<file path="config.mk">
export PLATFORM = asap7
export DESIGN_NAME = simple_nco
export DESIGN_NICKNAME = d
export VERILOG_FILES = /design/src/rtl/simple_nco.sv
export SDC_FILE = /design/constraint.sdc
export NUM_CORES = 1
export LEC_CHECK = 0
export BUFFER_PORTS_ARGS = -buffer_cell BUFx3_ASAP7_75t_R
export CAP_MARGIN = 20
export CORE_MARGIN = 0.5
export CORE_UTILIZATION = 61
export CORNER = TC
export CTS_BUF_LIST = BUFx8_ASAP7_75t_R
export CTS_CLUSTER_SIZE = 40
export DETAILED_ROUTE_END_ITERATION = 16
export HOLD_SLACK_MARGIN = 2.0
export PLACE_DENSITY_LB_ADDON = 0.3
export SKIP_CTS_REPAIR_TIMING = 1
export SLEW_MARGIN = 40
export SYNTH_ARGS = -nofsm -noshare
export SYNTH_HDL_FRONTEND = slang
export SYNTH_SLANG_ARGS = --single-unit
</file>
<file path="constraint.sdc">
# times in ps, capacitances in fF
create_clock -name sys_clk -period 609 [get_ports sys_clk]
set_input_delay 30.45 -clock sys_clk [delete_from_list [all_inputs] [get_ports sys_clk]]
set_output_delay 30.45 -clock sys_clk [all_outputs]
set_load 2 [all_outputs]
</file>
<file path="src/rtl/simple_nco.sv">
// Per-voice NCO: wavetable address advancing once every div_q cycles, wrapping at 2^ADDR_W.
// Optional macro SIMPLE_NCO_RESYNC_EN restarts the prescaler whenever the divider changes.
module simple_nco #(
   parameter int unsigned D_W    = 16,
   parameter int unsigned ADDR_W = 8
) (
   input  logic              sys_clk,
   input  logic              sys_rst_n,
   input  logic [D_W-1:0]    nco_div,
   output logic [ADDR_W-1:0] nco_addr,
   output logic              nco_step,
   output logic              nco_wrap
);

   logic [D_W-1:0]    div_q;
   logic [D_W-1:0]    cnt;
   logic [D_W-1:0]    cnt_d;
   logic [ADDR_W-1:0] addr;
   logic [ADDR_W-1:0] addr_d;
   logic              step_q;
   logic              step_d;
   logic              wrap_q;
   logic              wrap_d;
   logic              resync;

   always_comb begin
`ifdef SIMPLE_NCO_RESYNC_EN
      resync = (nco_div != div_q);
`else
      resync = 1'b0;
`endif
   end

   // >= rather than == so a divider drop below the current count steps at once.
   always_comb begin
      cnt_d  = cnt;
      addr_d = addr;
      step_d = 1'b0;
      wrap_d = 1'b0;
      if (resync) begin
         cnt_d = '0;
      end else if (div_q == '0) begin
         cnt_d = '0;
      end else if (cnt >= div_q - D_W'(1)) begin
         cnt_d  = '0;
         addr_d = addr + ADDR_W'(1);
         step_d = 1'b1;
         wrap_d = (addr == '1);
      end else begin
         cnt_d = cnt + D_W'(1);
      end
   end

   always_ff @(posedge sys_clk or negedge sys_rst_n) begin
      if (!sys_rst_n) begin
         div_q  <= '0;
         cnt    <= '0;
         addr   <= '0;
         step_q <= 1'b0;
         wrap_q <= 1'b0;
      end else begin
         div_q  <= nco_div;
         cnt    <= cnt_d;
         addr   <= addr_d;
         step_q <= step_d;
         wrap_q <= wrap_d;
      end
   end

   assign nco_addr = addr;
   assign nco_step = step_q;
   assign nco_wrap = wrap_q;

endmodule

</file>
<file path="asap7_excerpts/config.mk">
# Excerpt of asap7/config.mk
# The design's config.mk overrides what is set with ?=.
export DONT_USE_CELLS          = *x1p*_ASAP7* *xp*_ASAP7*
export DONT_USE_CELLS          += SDF* ICG*
export IO_PLACER_H             ?= M4
export IO_PLACER_V             ?= M5
export MIN_ROUTING_LAYER       ?= M2
export MIN_CLK_ROUTING_LAYER   ?= M4
export MAX_ROUTING_LAYER       ?= M7
</file>
<file path="asap7_excerpts/tech.lef">
# Excerpt of asap7/lef/asap7_tech_1x_201209.lef
LAYER M1
  TYPE ROUTING ;
  DIRECTION VERTICAL ;
  PITCH 0.036 ;
  WIDTH 0.018 ;
END M1
LAYER M2
  TYPE ROUTING ;
  DIRECTION HORIZONTAL ;
  WIDTH 0.018 ;
  PITCH 0.045 0.036 ;
END M2
LAYER M3
  TYPE ROUTING ;
  DIRECTION VERTICAL ;
  PITCH 0.036 ;
  WIDTH 0.018 ;
END M3
LAYER M4
  TYPE ROUTING ;
  DIRECTION HORIZONTAL ;
  PITCH 0.048 ;
  WIDTH 0.024 ;
END M4
LAYER M5
  TYPE ROUTING ;
  DIRECTION VERTICAL ;
  PITCH 0.048 ;
  WIDTH 0.024 ;
END M5
LAYER M6
  TYPE ROUTING ;
  DIRECTION HORIZONTAL ;
  PITCH 0.064 ;
  WIDTH 0.032 ;
END M6
LAYER M7
  TYPE ROUTING ;
  DIRECTION VERTICAL ;
  PITCH 0.064 ;
  WIDTH 0.032 ;
  TYPE ROUTING ;
  DIRECTION VERTICAL ;
END M7
# Excerpt of asap7/lef/asap7sc7p5t_28_R_1x_220121a.lef
SITE asap7sc7p5t
  CLASS CORE ;
  SIZE 0.054 BY 0.270 ;
END asap7sc7p5t
</file>
<file path="asap7_excerpts/setRC.tcl">
# Excerpt of asap7/setRC.tcl
# Resistance in kohm and capacitance in fF, per um of wire. Final timing uses extracted values instead.
set_layer_rc -layer M2 -resistance 4.62311E-02 -capacitance 1.84542E-01
set_layer_rc -layer M3 -resistance 3.63251E-02 -capacitance 1.53955E-01
set_layer_rc -layer M4 -resistance 2.03083E-02 -capacitance 1.89434E-01
set_layer_rc -layer M5 -resistance 1.93005E-02 -capacitance 1.71593E-01
set_layer_rc -layer M6 -resistance 1.18619E-02 -capacitance 1.76146E-01
set_layer_rc -layer M7 -resistance 1.25311E-02 -capacitance 1.47030E-01
set_wire_rc -signal -resistance 3.23151E-02 -capacitance 1.73323E-01
set_wire_rc -clock -resistance 5.13971E-02 -capacitance 1.44549E-01
</file>
<file path="asap7_excerpts/cells.lib">
/* Parts of the Liberty data used for synthesis and timing (excerpt, values as in the source).
   Cells: for some kinds of gate, the type with the most instances after synthesis (run 1). Some
   cells of the worst setup path after synthesis (run 1) are included. Delay tables are given for
   some arcs of that path. Where several tables fit an arc's edges, the slowest sets its delay;
   tables that set no delay on this path are left out. Units and nominal conditions, the same in
   each file, are given once. Everything else is left out. */
/* asap7/lib/NLDM/asap7sc7p5t_AO_RVT_TT_nldm_211120.lib.gz */
library (asap7sc7p5t_AO_RVT_TT_nldm_211120) {
  delay_model : table_lookup;
  capacitive_load_unit (1,ff);
  leakage_power_unit : "1pW";
  time_unit : "1ps";
  voltage_unit : "1V";
  nom_temperature : 25;
  nom_voltage : 0.7;
  operating_conditions (PVT_0P7V_25C) {
    process : 1;
    temperature : 25;
    voltage : 0.7;
  }
  lu_table_template (delay_template_7x7_x1) {
    variable_1 : input_net_transition;
    variable_2 : total_output_net_capacitance;
  }
  cell (AO211x2_ASAP7_75t_R) {
    area : 0.23328;
    pin (Y) {
      direction : output;
      function : "(A1 * A2) + (B) + (C)";
      max_capacitance : 92.16;
      timing () {
        related_pin : "C";
        timing_sense : positive_unate;
        timing_type : combinational;
        when : "(A1 * !A2 * !B)";
        cell_fall (delay_template_7x7_x1) {
          index_1 ("5, 10, 20, 40, 80, 160, 320");
          index_2 ("1.44, 2.88, 5.76, 11.52, 23.04, 46.08, 92.16");
          values ( \
            "22.6603, 26.131, 31.8664, 41.9471, 60.9759, 98.5076, 173.382", \
            "23.9031, 27.3672, 33.1034, 43.1881, 62.2196, 99.7522, 174.632", \
            "26.8414, 30.2974, 36.0272, 46.1284, 65.1685, 102.706, 177.586", \
            "32.0079, 35.5241, 41.3551, 51.4676, 70.5101, 108.064, 182.942", \
            "38.9008, 42.4693, 48.4103, 58.7387, 78.0809, 115.652, 190.515", \
            "47.9247, 51.7267, 57.8666, 68.2158, 87.5332, 125.424, 200.509", \
            "58.5354, 62.8666, 69.3987, 80.0241, 99.1772, 136.903, 212.167" \
          );
        }
      }
    }
    pin (A1) {
      direction : input;
      capacitance : 0.904652;
      rise_capacitance : 0.889725;
      fall_capacitance : 0.904652;
    }
    pin (A2) {
      direction : input;
      capacitance : 0.85239;
      rise_capacitance : 0.844793;
      fall_capacitance : 0.85239;
    }
    pin (B) {
      direction : input;
      capacitance : 0.820134;
      rise_capacitance : 0.806436;
      fall_capacitance : 0.820134;
    }
    pin (C) {
      direction : input;
      capacitance : 0.859869;
      rise_capacitance : 0.859869;
      fall_capacitance : 0.858046;
    }
  }
}
/* asap7/lib/NLDM/asap7sc7p5t_INVBUF_RVT_TT_nldm_220122.lib.gz */
library (asap7sc7p5t_INVBUF_RVT_TT_nldm_211120) {
  cell (INVx1_ASAP7_75t_R) {
    area : 0.04374;
    leakage_power () {
      value : 51.1588;
    }
    pin (Y) {
      direction : output;
      function : "!A";
      max_capacitance : 46.08;
    }
    pin (A) {
      direction : input;
      capacitance : 0.619928;
      rise_capacitance : 0.619928;
      fall_capacitance : 0.619647;
    }
  }
}
/* asap7/lib/NLDM/asap7sc7p5t_SEQ_RVT_TT_nldm_220123.lib */
library (asap7sc7p5t_SEQ_RVT_TT_nldm_220123) {
  lu_table_template (delay_template_7x7) {
    variable_1 : input_net_transition;
    variable_2 : total_output_net_capacitance;
  }
  cell (DFFASRHQNx1_ASAP7_75t_R) {
    area : 0.37908;
    leakage_power () {
      value : 288.555;
    }
    pin (QN) {
      direction : output;
      function : "IQN";
      max_capacitance : 46.08;
      timing () {
        related_pin : "CLK";
        timing_sense : non_unate;
        timing_type : rising_edge;
        cell_rise (delay_template_7x7) {
          index_1 ("5, 10, 20, 40, 80, 160, 320");
          index_2 ("0.72, 1.44, 2.88, 5.76, 11.52, 23.04, 46.08");
          values ( \
            "51.286, 56.4726, 65.0016, 79.1087, 103.387, 149.391, 240.437", \
            "53.0107, 58.1956, 66.7304, 80.8384, 105.117, 151.12, 242.151", \
            "56.3661, 61.5683, 70.0939, 84.197, 108.496, 154.343, 245.679", \
            "61.9452, 67.1315, 75.668, 89.7751, 114.05, 160.054, 251.087", \
            "69.8395, 75.034, 83.5705, 97.6775, 121.97, 167.944, 259.157", \
            "80.5917, 85.7686, 94.3048, 108.414, 132.658, 178.637, 269.669", \
            "94.6007, 99.7828, 108.309, 122.414, 146.703, 192.672, 283.54" \
          );
        }
      }
    }
    pin (CLK) {
      direction : input;
      capacitance : 0.462899;
      rise_capacitance : 0.462899;
      fall_capacitance : 0.461096;
    }
    pin (D) {
      direction : input;
      capacitance : 0.561679;
      rise_capacitance : 0.561679;
      fall_capacitance : 0.558755;
    }
    pin (RESETN) {
      direction : input;
      capacitance : 0.73979;
      rise_capacitance : 0.73979;
      fall_capacitance : 0.737324;
    }
    pin (SETN) {
      direction : input;
      capacitance : 1.07945;
      rise_capacitance : 1.07724;
      fall_capacitance : 1.07945;
    }
    ff (IQN,IQNN) {
      clear : "!SETN";
      clocked_on : "CLK";
      next_state : "!D";
      preset : "!RESETN";
    }
  }
}
/* asap7/lib/NLDM/asap7sc7p5t_SIMPLE_RVT_TT_nldm_211120.lib.gz */
library (asap7sc7p5t_SIMPLE_RVT_TT_nldm_211120) {
  cell (XNOR2x2_ASAP7_75t_R) {
    area : 0.16038;
    leakage_power () {
      value : 236.537;
    }
    pin (Y) {
      direction : output;
      function : "(A * B) + (!A * !B)";
      max_capacitance : 92.16;
    }
    pin (A) {
      direction : input;
      capacitance : 0.972655;
      rise_capacitance : 0.968393;
      fall_capacitance : 0.972655;
    }
    pin (B) {
      direction : input;
      capacitance : 0.940348;
      rise_capacitance : 0.940348;
      fall_capacitance : 0.83577;
    }
  }
}
</file>
# Word-level counts from Yosys, hierarchy flattened
# Index checks and enable logic that the tools add are counted.
# word_totals
reg_bits	42
output_inout_bits	10
inputBits	18
elab_cells	19
# classes
n_mux	6
add_sub_neg	3
eq_ne	1
reduce_logical	2
order_cmp	1
bitwise_logic	1
# op_table
cell	count
$mux 16	2
$add 16x1->16 const B	1
$ge 16x16->1	1
$logic_not 16->1	1
$sub 16x1->16 const B	1
$add 8x1->8 const B	1
$eq 8x8->1 const B	1
$mux 1	4
$reduce_and 2->1	1
$not 1->1	1

# Logic depth before layout (Yosys ltp)
# Gate-level depths: netlist (run 1).
# logic_depth
ltp_word	4
depth_mapped	12
ltp_nobuf	10

# Least setup slack after synthesis (run 1)
# Ideal clock, no wire load.
# synth_timing
path_type	reg-to-reg
startpoint	reg div_q[1]
endpoint	reg addr[7] (netlist: nco_addr[7])
required_ps	582.3
stages_incl_launch_ff	12
setup_ps	26.7
slack_ps	165.5
t_arrival_ps	416.8
path_buffers	1
period_less_slack_ps	443.5
cell_sequence	DFFASRHQNx1 AND4x2 AND4x1 XNOR2x2 XNOR2x2 OR4x1 AO211x2 AO211x2 AO22x2 BUFx6f OR4x1 XNOR2x1
# synth_between
elab_chain_cells	3
word_cells_on_any_way	5
cone_classes	add/sub: 1; order compare: 1; bitwise: 1; reduce/logical: 2
# synth_lines
element	line_no	rtl
from (decl)	15	logic [D_W-1:0] div_q;
from (signal assigned)	62	div_q <= nco_div;
$sub 16x1->16 / $logic_not 16->1 (equally long branches)	44, 42	
$ge 16x16->1 / $not 1->1 (equally long branches)	n/a	
$reduce_and 2->1 (no line) (*)	n/a	
to (signal assigned)	64	addr <= addr_d;
to (decl)	18	logic [ADDR_W-1:0] addr;
# Every way passes the cells marked *; elsewhere a longest branch is shown, timed or not.
# A chain may end at the register's enable or synchronous reset.

# Worst setup path after layout (run 1)
# layout_timing
startpoint	reg div_q[6]
endpoint	reg addr[2] (netlist: nco_addr[2])
# Same word-level chain as after synthesis.

# The excerpt's cells in the synthesized netlist (run 1)
# synth_cells_by_type
cell	count	area_um2
DFFASRHQNx1	42	15.921
XNOR2x2	25	4.010
INVx1	24	1.050
AO211x2	2	0.467
types not in the excerpt (28)	137	14.055
all cells	230	35.502

# Worst setup path after synthesis (run 1), arc by arc
# Ideal clock, no wire load.
# synth_launch
path_type	reg-to-reg
launch_clk_at_ps	0.0
# synth_arcs
cell	pins	edges	input_slew_ps	load_fF	cell_delay_ps
DFFASRHQNx1	CLK -> QN	rise -> rise	0.0	4.32	70.3
AND4x2	D -> Y	rise -> rise	51.3	4.99	52.8
AND4x1	B -> Y	rise -> rise	32.9	0.94	35.4
XNOR2x2	B -> Y	rise -> fall	17.3	1.96	38.8
XNOR2x2	B -> Y	fall -> fall	14.0	0.57	26.2
OR4x1	D -> Y	fall -> fall	9.5	0.86	38.4
AO211x2	C -> Y	fall -> fall	15.0	0.90	24.1
AO211x2	A1 -> Y	fall -> fall	8.9	1.13	24.0
AO22x2	B1 -> Y	fall -> fall	9.7	1.20	26.9
BUFx6f	A -> Y	fall -> fall	11.2	6.30	20.7
OR4x1	B -> Y	fall -> fall	11.9	2.53	44.8
XNOR2x1	B -> Y	fall -> rise	26.5	0.56	14.4
# synth_capture
t_arrival_ps	416.8
required_ps	582.3
slack_ps	165.5

==> results of run 1 <==
## sequential cells by signal (all words and copies together) (netlist names)
signal,count
cnt,16
nco_wrap,1
nco_step,1
nco_addr,8
div_q,16
## worst max-delay path: cells and delay by family (launching register included)
kind,cells,cell delay (ps)
flip-flops,1,76
AO/OA/AOI/OAI,2,67
XOR/XNOR,2,67
AND/OR/NAND/NOR,6,224
## synth_stat cells, types with 7 or more instances
| library cell | count |
|---|---|
| AND2x2 | 13 |
| OR3x1 | 16 |
| NAND2x1 | 10 |
| AND3x1 | 23 |
| DFFASRHQNx1 | 42 |
| XNOR2x2 | 25 |
| OAI21x1 | 9 |
| OR2x2 | 7 |
| INVx1 | 24 |
## kinds of logic (layout without fill, tap and decap cells)
logic type	after synthesis	after routing	share of synthesized area, %
fa+ha+maj	4	4	1.478
flops	42	42	44.85
simple gates	89	89	22.92
compound gates	33	33	11.33
other cells	1	42	0.1232
xor+xnor	34	34	15.48
buf+inv	27	92	3.819
## worst paths after layout
| path | startpoint | endpoint | slack (ps) | cells after the start |
|---|---|---|---|---|
| setup / recovery | div_q[6]$_DFF_PN0_ | nco_addr[2]$_DFFE_PN0P_ | 151 | 10 |
| hold / removal | sys_rst_n | cnt[14]$_DFF_PN0_ | 10 | 2 |
| setup reg to reg | div_q[6]$_DFF_PN0_ | nco_addr[2]$_DFFE_PN0P_ | 151 | 10 |
| hold reg to reg | nco_addr[7]$_DFFE_PN0P_ | nco_wrap$_DFF_PN0_ | 60 | 1 |
| max in group asynchronous | sys_rst_n | cnt[6]$_DFF_PN0_ | 564 | 2 |
| min in group sys_clk | nco_div[11] | div_q[11]$_DFF_PN0_ | 14 | 3 |
## cell type report
| class | instances | area, sq um | area share [%] |
|---|---|---|---|
| clock inverters | 3 | 0.2479 | 0.5568 |
| clock buffers | 5 | 0.8748 | 1.965 |
| multi-input cells | 160 | 18.18 | 40.85 |
| tie cells | 42 | 1.837 | 4.127 |
| well taps | 56 | 1.633 | 3.669 |
| flip-flops and latches | 42 | 15.92 | 35.77 |
| repair buffers | 60 | 4.768 | 10.71 |
| inverters | 24 | 1.050 | 2.358 |
## metal layers
metal	up-vias	track usage (%)	share of wire (%)
M7	-	0	0
M6	0	0	0
M5	0	3.366	2.9
M4	23	1.912	6.4
M3	136	19.30	55
M2	1318	20.50	35
M1	946	-	-
## through the flow
stage	util [%]	setup WS [ps]	instance area, sq um
6_report	77.88	151.1	44.51
5_1_grt	77.88	141.5	44.51
4_1_cts	73.67	157.0	42.11
3_5_place_dp	71.71	156.1	40.98
3_3_place_gp	71.71	162.2	40.98
2_1_floorplan	-	165.5	37.30
## power by group through the flow
stage / registers (mW) / logic, mW / clock network (mW)
2_1_floorplan: 0.0785 / 0.0408 / 0
3_5_place_dp: 0.0820 / 0.0449 / 0
5_1_grt: 0.0816 / 0.0511 / 0.0620
4_1_cts: 0.0808 / 0.0448 / 0.0605
6_report: 0.0808 / 0.0489 / 0.0597
3_3_place_gp: 0.0819 / 0.0441 / 0
==> impl_metrics.json, run 1 <==
{
  "finalCritPeriodShare_pct": 75.19,
  "synthCells": 230,
  "pwr-share-clk_pct": 31.5,
  "clk_pin_slew_worst_paths_ps": 18,
  "via_per_inst": 6.181,
  "num_antenna_cells": 0,
  "grtUsageTotal_pct": 9.241,
  "final_antenna_net_count": 0,
  "power.density_mw_per_mm2": 4253,
  "area_growth_pct": 25.38,
  "holdWs_ps": 10.04,
  "worst_pin_slew_ps": 127.9,
  "die_w_um": 8.628,
  "m3_length_um": 329,
  "io_pins": 28,
  "async_flop_share_pct": 100.0,
  "num_vias": 2423,
  "clk_path_buf_depth": 2,
  "crit_chain": "AND4x1 > AND2x4 > AND5x1 > XNOR2x2 > AND2x2 > OR3x1 > OA21x2 > AO22x2 > OR3x1 > XNOR2x2",
  "cts_root_buffer": "BUFx8",
  "drcViolationCount": 0,
  "drv_cap": 0,
  "yosysTopAreaCellShare_pct": 44.85,
  "peakVddDrop_mv": 1.520,
  "synth_seq_cells": 42,
  "htreeDepth": 2,
  "yosysSeqAreaShare_pct": 44.85,
  "grt_start_max_net_pins": 43,
  "avgSynthCellArea_sq_um": 0.1544,
  "crit_required_ps": 640,
  "wl_m2_um": 209,
  "final_cells": 392,
  "nFillCells": 278,
  "cp-end-kind": "flip-flop",
  "drt-initial-drc-count": 44,
  "synth-main-ff-cell": "DFFASRHQNx1",
  "core_area_sq_um": 57.15,
  "fin_tns_setup_ps": 0,
  "cts_buffers": 5,
  "p_int_mw": 0.1268,
  "yosys.area.top_type": "DFFASRHQNx1",
  "final_cell_mix": "DFFASRHQNx1, TIEHIx1, BUFx2, BUFx3, XNOR2x2",
  "worst-setup-path-type": "reg2reg",
  "synth_area_sq_um": 35.50,
  "slowest_stage": "DFFASRHQNx1",
  "crit_path_start_kind": "flip-flop",
  "dieArea_sq_um": 74.44,
  "drive_gt1_share_pct": 41.67,
  "gp_congestion": 0.5166,
  "wl_m4_um": 38,
  "power.leakage_nw": 33.09,
  "cp_slowest_stage_delay_ps": 76,
  "pwr-share-comb_pct": 25.8,
  "setup_viol": 0,
  "wl_per_cell_um": 1.520,
  "worstSkewPairLatency_ps": 49,
  "finClkSkew_ps": 3.240,
  "worstHoldPathType": "in2async",
  "slew_viol_final": 0,
  "grt_pass1_vias": 2098,
  "synth.area.top_cells": "DFFASRHQNx1, XNOR2x2, AND3x1",
  "yosys_warnings": 1,
  "initial_core_util_pct": 62.12,
  "rsz0062_at_grt": "no",
  "clock_sinks": 42,
  "port-buffer-count": 27,
  "max_freq_mhz": 2184,
  "rows": 28,
  "slew_headroom_pct": 60.02,
  "grt_pass1_wl_um": 889,
  "dpl.hpwl_um": 413.9,
  "hold_violations": 0,
  "power.switching_mw": 0.06250,
  "period_needed_ps": 457.9,
  "status": "finished clean",
  "cts_tree": "done",
  "wl_um": 596,
  "drtPass1Iterations": 4,
  "seqPwrFrac_pct": 42.7,
  "crit_fanout": 9,
  "grt_overflow": 0,
  "total_power_mw": 0.1893,
  "p_sw_share_pct": 33.01,
  "fin_nets": 353,
  "die_height_um": 8.628,
  "worstPathArrival_ps": 489,
  "post_synth_num_cell_types": 32,
  "dp.cells": 351
}
Power figures use the tool's default switching activity.
==> run 2, diff against run 1 <==
--- a/config.mk
+++ b/config.mk
@@ -5,10 +5,11 @@
 export SDC_FILE = /design/constraint.sdc
 export NUM_CORES = 1
 export LEC_CHECK = 0
+export ABC_AREA = 1
 export BUFFER_PORTS_ARGS = -buffer_cell BUFx3_ASAP7_75t_R
 export CAP_MARGIN = 20
 export CORE_MARGIN = 0.5
-export CORE_UTILIZATION = 61
+export CORE_UTILIZATION = 56
 export CORNER = TC
 export CTS_BUF_LIST = BUFx8_ASAP7_75t_R
 export CTS_CLUSTER_SIZE = 40
==> constraint.sdc (replaced) <==
# times in ps, capacitances in fF
create_clock -name sys_clk -period 370 [get_ports sys_clk]
set_input_delay 18.5 -clock sys_clk [delete_from_list [all_inputs] [get_ports sys_clk]]
set_output_delay 18.5 -clock sys_clk [all_outputs]
set_load 2 [all_outputs]
==> impl_metrics.json, run 2 <==
{
  "setup_slack_ps": -22.77,
  "yosysSeqAreaShare_pct": 34.44,
  "worst_pin_slew_ps": 132.8,
  "cts_buffers": 5,
  "die_w_um": 10.09,
  "grt_pass1_vias": 3049,
  "drtPass1Iterations": 3,
  "crit_required_ps": 402,
  "power.density_mw_per_mm2": 5862,
  "peakVddDrop_mv": 2.460,
  "power.leakage_nw": 49.21,
  "final_common_cell": "BUFx3",
  "dpl.hpwl_um": 643.1,
  "gp_congestion": 0.5477,
  "dieArea_sq_um": 101.7,
  "drive_gt1_share_pct": 37.45,
  "post_synth_num_cell_types": 27,
  "core_area_sq_um": 80.35,
  "htreeDepth": 2,
  "yosysMostFrequentCell": "INVx1",
  "cp-end-kind": "flip-flop",
  "yosysTopAreaCellShare_pct": 34.44,
  "via_per_inst": 5.895,
  "synth.area.top_cells": "DFFASRHQNx1, AOI21x1, OAI21x1",
  "drcViolationCount": 0,
  "regArea_sq_um": 15.92,
  "avgSynthCellArea_sq_um": 0.1397,
  "clk_pin_slew_worst_paths_ps": 19,
  "period_needed_ps": 392.8,
  "cts_root_buffer": "BUFx8",
  "crit_fanout": 6,
  "wl_um": 835,
  "area_growth_pct": 31.63,
  "holdWs_ps": -1.923,
  "crit_path_start_kind": "flip-flop",
  "grt_overflow": 0,
  "yosys_warnings": 1,
  "rows": 33,
  "synth_seq_cells": 42,
  "setup_viol": 25,
  "failed_checks": "hold timing, setup timing",
  "synthCells": 331,
  "port-buffer-count": 27,
  "slew_viol_final": 0,
  "grtUsageTotal_pct": 10.25,
  "fin_nets": 511,
  "fin_util_pct": 75.74,
  "initial_core_util_pct": 57.54,
  "synth-main-ff-cell": "DFFASRHQNx1",
  "max_freq_mhz": 2546,
  "worstHoldPathType": "in2async",
  "finalCritPeriodShare_pct": 106.2,
  "die_height_um": 10.09,
  "clk_path_buf_depth": 2,
  "slew_headroom_pct": 58.49,
  "async_flop_share_pct": 100.0,
  "hold_violations": 1,
  "worstSkewPairLatency_ps": 49,
  "wl_per_cell_um": 1.491,
  "multi_input_area_sq_um": 27.61,
  "final_antenna_net_count": 0,
  "nFillCells": 364,
  "dp_slack_ps": -21.84,
  "cts_tree": "done",
  "status": "finished, violations left",
  "final_cell_mix": "BUFx3, INVx1, DFFASRHQNx1, TIEHIx1",
  "drv_cap": 0,
  "clock_sinks": 42,
  "grt_start_max_net_pins": 43,
  "grt_pass1_wl_mm": 1.340,
  "fin_tns_setup_ps": -440.3,
  "num_vias": 3301,
  "worst-setup-path-type": "reg2reg",
  "io_pins": 28,
  "num_antenna_cells": 0,
  "synth_area_sq_um": 46.23,
  "worstPathArrival_ps": 424,
  "rsz0062_at_grt": "yes",
  "drt-initial-drc-count": 49,
  "finClkSkew_ps": 3.270,
  "yosys.area.top_type": "DFFASRHQNx1",
  "synth_top_cells_by_count": "INVx1, DFFASRHQNx1, NAND2x1, AOI21x1, OAI21x1"
}
run 2: cells by family (layout without fill, tap and decap cells):
logic type	count (synthesis)	count (layout)	synth area share [%]
simple gates	136	136	32.92
compound gates	76	76	18.95
buf+inv	54	176	5.992
flops	42	42	34.44
xor+xnor	21	21	7.316
fa+ha+maj	1	1	0.2838
other cells	1	42	0.09461
run 2: path summary, 6_finish.rpt:
path                                          from  slack (ps)                 endpoint  cells past startpoint
min in group sys_clk                    nco_div[0]           2       div_q[0]$_DFF_PN0_                      3
min                                      sys_rst_n          -2  nco_addr[2]$_DFFE_PN0P_                      2
max                             div_q[0]$_DFF_PN0_         -23        cnt[10]$_DFF_PN0_                     15
max in group asynchronous                sys_rst_n         304      div_q[13]$_DFF_PN0_                      3
max reg2reg                     div_q[0]$_DFF_PN0_         -23        cnt[10]$_DFF_PN0_                     15
min reg2reg                nco_addr[2]$_DFFE_PN0P_          60  nco_addr[2]$_DFFE_PN0P_                      1
run 2: power breakdown:
part	switching [mW]	internal, mW
Clock	0.0491	0.0491
Sequential	0.0195	0.112
Combinational	0.0648	0.0618
run 2: through the flow:
stage / cells / power [mW] / cell area (sq um)
final: 560 / 0.3568 / 60.86
after global routing: 560 / 0.3695 / 60.86
after CTS: 512 / 0.3500 / 56.89
after detailed placement: 504 / 0.2527 / 55.81
after global placement: 504 / 0.2508 / 55.81
after floorplan: 372 / 0.2307 / 48.03
run 2: per-layer routing:
metal	part of all wire [%]	vias to the layer above	wire [um]	track usage, %
M7	0	-	0	0
M6	0	0	0	0
M5	1.1	0	9	1.729
M4	6.7	16	56	1.992
M3	55	127	456	22.01
M2	37	1831	313	23.99
M1	-	1327	-	-
run 2: final cells by class:
| type | instances | share of cell area (%) |
|---|---|---|
| inverter | 47 | 3.402 |
| tap | 66 | 3.162 |
| clock buffer | 5 | 1.437 |
| multi-input combinational | 234 | 45.38 |
| timing repair buffer | 121 | 17.11 |
| tie | 42 | 3.019 |
| sequential | 42 | 26.16 |
| clock inverter | 3 | 0.3354 |
run 2: critical path, stage by stage, from the launching register on:
cell and delay (ps):
DFFASRHQNx1 71, NAND2x2 24, NOR2x2 23, NAND2x2 30, NOR2x2 23, NAND2x2 21
BUFx6f 21, NAND3x1 14, NAND2x1 16, NOR2x1 13, AOI21x1 18, OAI21x1 16
AOI21x1 21, NAND2x2 17, BUFx6f 26, NOR2x2 12
==> run 3, diff against run 2 <==
--- a/config.mk
+++ b/config.mk
@@ -9,7 +9,7 @@
 export BUFFER_PORTS_ARGS = -buffer_cell BUFx3_ASAP7_75t_R
 export CAP_MARGIN = 20
 export CORE_MARGIN = 0.5
-export CORE_UTILIZATION = 56
+export CORE_UTILIZATION = 65
 export CORNER = TC
 export CTS_BUF_LIST = BUFx8_ASAP7_75t_R
 export CTS_CLUSTER_SIZE = 40
==> constraint.sdc (replaced) <==
# times in ps, capacitances in fF
create_clock -name sys_clk -period 470 [get_ports sys_clk]
set_input_delay 23.5 -clock sys_clk [delete_from_list [all_inputs] [get_ports sys_clk]]
set_output_delay 23.5 -clock sys_clk [all_outputs]
set_load 2 [all_outputs]
==> impl_metrics.json, run 3 (same netlist as run 2, synthesis figures left out) <==
{
  "clk_pin_slew_worst_paths_ps": 21,
  "rows": 31,
  "area_growth_pct": 20.25,
  "rsz0062_at_grt": "no",
  "io_pins": 28,
  "dpl.hpwl_um": 594.3,
  "multi_input_area_sq_um": 27.50,
  "cts_tree": "done",
  "status": "finished clean",
  "fin_nets": 455,
  "finalCritPeriodShare_pct": 94.54,
  "use_m3_pct": 24.18,
  "hold_violations": 0,
  "power.density_mw_per_mm2": 5064,
  "grtUsageTotal_pct": 11.22,
  "power.leakage_nw": 39.66,
  "clock_sinks": 42,
  "slew_viol_final": 0,
  "placed_area_sq_um": 51.93,
  "drtPass1Iterations": 3,
  "drcViolationCount": 0,
  "m2_usage_pct": 25.75,
  "cts_root_buffer": "BUFx8",
  "wl_per_cell_um": 1.536,
  "final_antenna_net_count": 0,
  "max_freq_mhz": 2250,
  "cts_buffers": 5,
  "regArea_sq_um": 15.92,
  "port-buffer-count": 27,
  "wl_m4_um": 60,
  "gp_congestion": 0.5820,
  "worstSkewPairLatency_ps": 50,
  "setup_viol": 0,
  "wl_um": 768,
  "finClkSkew_ps": 3.977,
  "worstHoldPathType": "in2async",
  "worst-setup-path-type": "reg2reg",
  "worst_pin_slew_ps": 139.2,
  "m4_usage_pct": 2.551,
  "m3_length_um": 432,
  "peakVddDrop_mv": 2.179,
  "fin_tns_setup_ps": 0,
  "core_area_sq_um": 70.06,
  "grt_pass1_vias": 2842,
  "via_per_inst": 6.232,
  "crit_required_ps": 510,
  "num_vias": 3116,
  "clk_path_buf_depth": 2,
  "htreeDepth": 2,
  "worstPathArrival_ps": 485,
  "final_cell_mix": "INVx1, DFFASRHQNx1, TIEHIx1, NAND2x1",
  "die_w_um": 9.433,
  "crit_fanout": 15,
  "grt_overflow": 0,
  "nFillCells": 326,
  "num_antenna_cells": 0,
  "initial_core_util_pct": 65.99,
  "drt-initial-drc-count": 37,
  "busiest_layer": "M2",
  "wl_m2_um": 262,
  "grt_start_max_net_pins": 43,
  "slew_headroom_pct": 56.50,
  "cp-end-kind": "flip-flop",
  "grt_pass1_wl_mm": 1.269,
  "dieArea_sq_um": 88.98,
  "die_height_um": 9.433,
  "drive_gt1_share_pct": 29.45,
  "final_common_cell": "INVx1",
  "crit_path_start_kind": "flip-flop",
  "fin_area_sq_um": 55.59,
  "period_needed_ps": 444.3,
  "drv_cap": 0
}
[run 3: cell count changes in the layout (fill, tap and decap cells not counted)]
cell,before,now
BUFx3,74,32
BUFx2,40,33
BUFx6f,7,0
AND2x2,7,8
AND2x4,1,0
BUFx8,5,6
INVx1,47,46
INVx3,1,0
INVx6,0,1
NOR2x1,32,33
NOR2x2,16,15
[run 3: worst max-delay path, stage by stage (launching register included)]
cell	delay, ps
DFFASRHQNx1	83
NAND2x2	32
NOR2x2	31
NAND3x2	39
NOR2x2	32
NAND3x1	27
AOI21x1	19
NOR2x1	16
NAND2x1	11
OAI21x1	20
AOI21x1	21
NAND2x2	68
NOR2x1	30
[run 3: layer usage]
metal	vias up	part of all wire (%)
M1	1214	-
M2	1720	34
M3	160	56
M4	22	7.8
M5	0	1.7
M6	0	0
M7	-	0
[run 3: power breakdown]
part           switching (mW)  total, mW  internal (mW)  leakage, nW
logic                  0.0486     0.0906         0.0420         31.2
registers              0.0166      0.105         0.0885         6.80
clock network          0.0398     0.0858         0.0460         1.69
total                   0.105      0.282          0.176         39.7
[run 3: final timing paths]
check | startpoint | endpoint | slack, ps | cells after the start
setup / recovery | div_q[4]$_DFF_PN0_ | cnt[15]$_DFF_PN0_ | 26 | 12
hold / removal | sys_rst_n | div_q[7]$_DFF_PN0_ | 4 | 2
setup reg to reg | div_q[4]$_DFF_PN0_ | cnt[15]$_DFF_PN0_ | 26 | 12
hold reg to reg | nco_addr[2]$_DFFE_PN0P_ | nco_addr[2]$_DFFE_PN0P_ | 60 | 1
max in group asynchronous | sys_rst_n | div_q[12]$_DFF_PN0_ | 429 | 2
min in group sys_clk | nco_div[3] | div_q[3]$_DFF_PN0_ | 5 | 3
[run 3: cell type report]
class                   instances  share of cell area, %
multi-input cells             234                  49.46
inverters                      47                  3.724
clock buffers                   6                  1.888
repair buffers                 65                  9.363
clock inverters                 2                 0.3672
well taps                      62                  3.252
flip-flops and latches         42                  28.64
tie cells                      42                  3.304
[run 3: per-stage QoR]
| stage | utilization, % | hold slack, ps | cells | worst slack (ps) | power [mW] |
|---|---|---|---|---|---|
| floorplan | - | 2.337 | 372 | 43.82 | 0.1827 |
| finish | 79.35 | 3.795 | 500 | 25.65 | 0.2815 |
| global placement | 74.13 | 27.50 | 459 | 37.99 | 0.1910 |
| detailed placement | 74.13 | 27.56 | 459 | 30.09 | 0.1922 |
| global route | 79.35 | 5.227 | 500 | 5.526 | 0.2910 |
| CTS | 75.92 | -27.33 | 467 | 27.52 | 0.2774 |
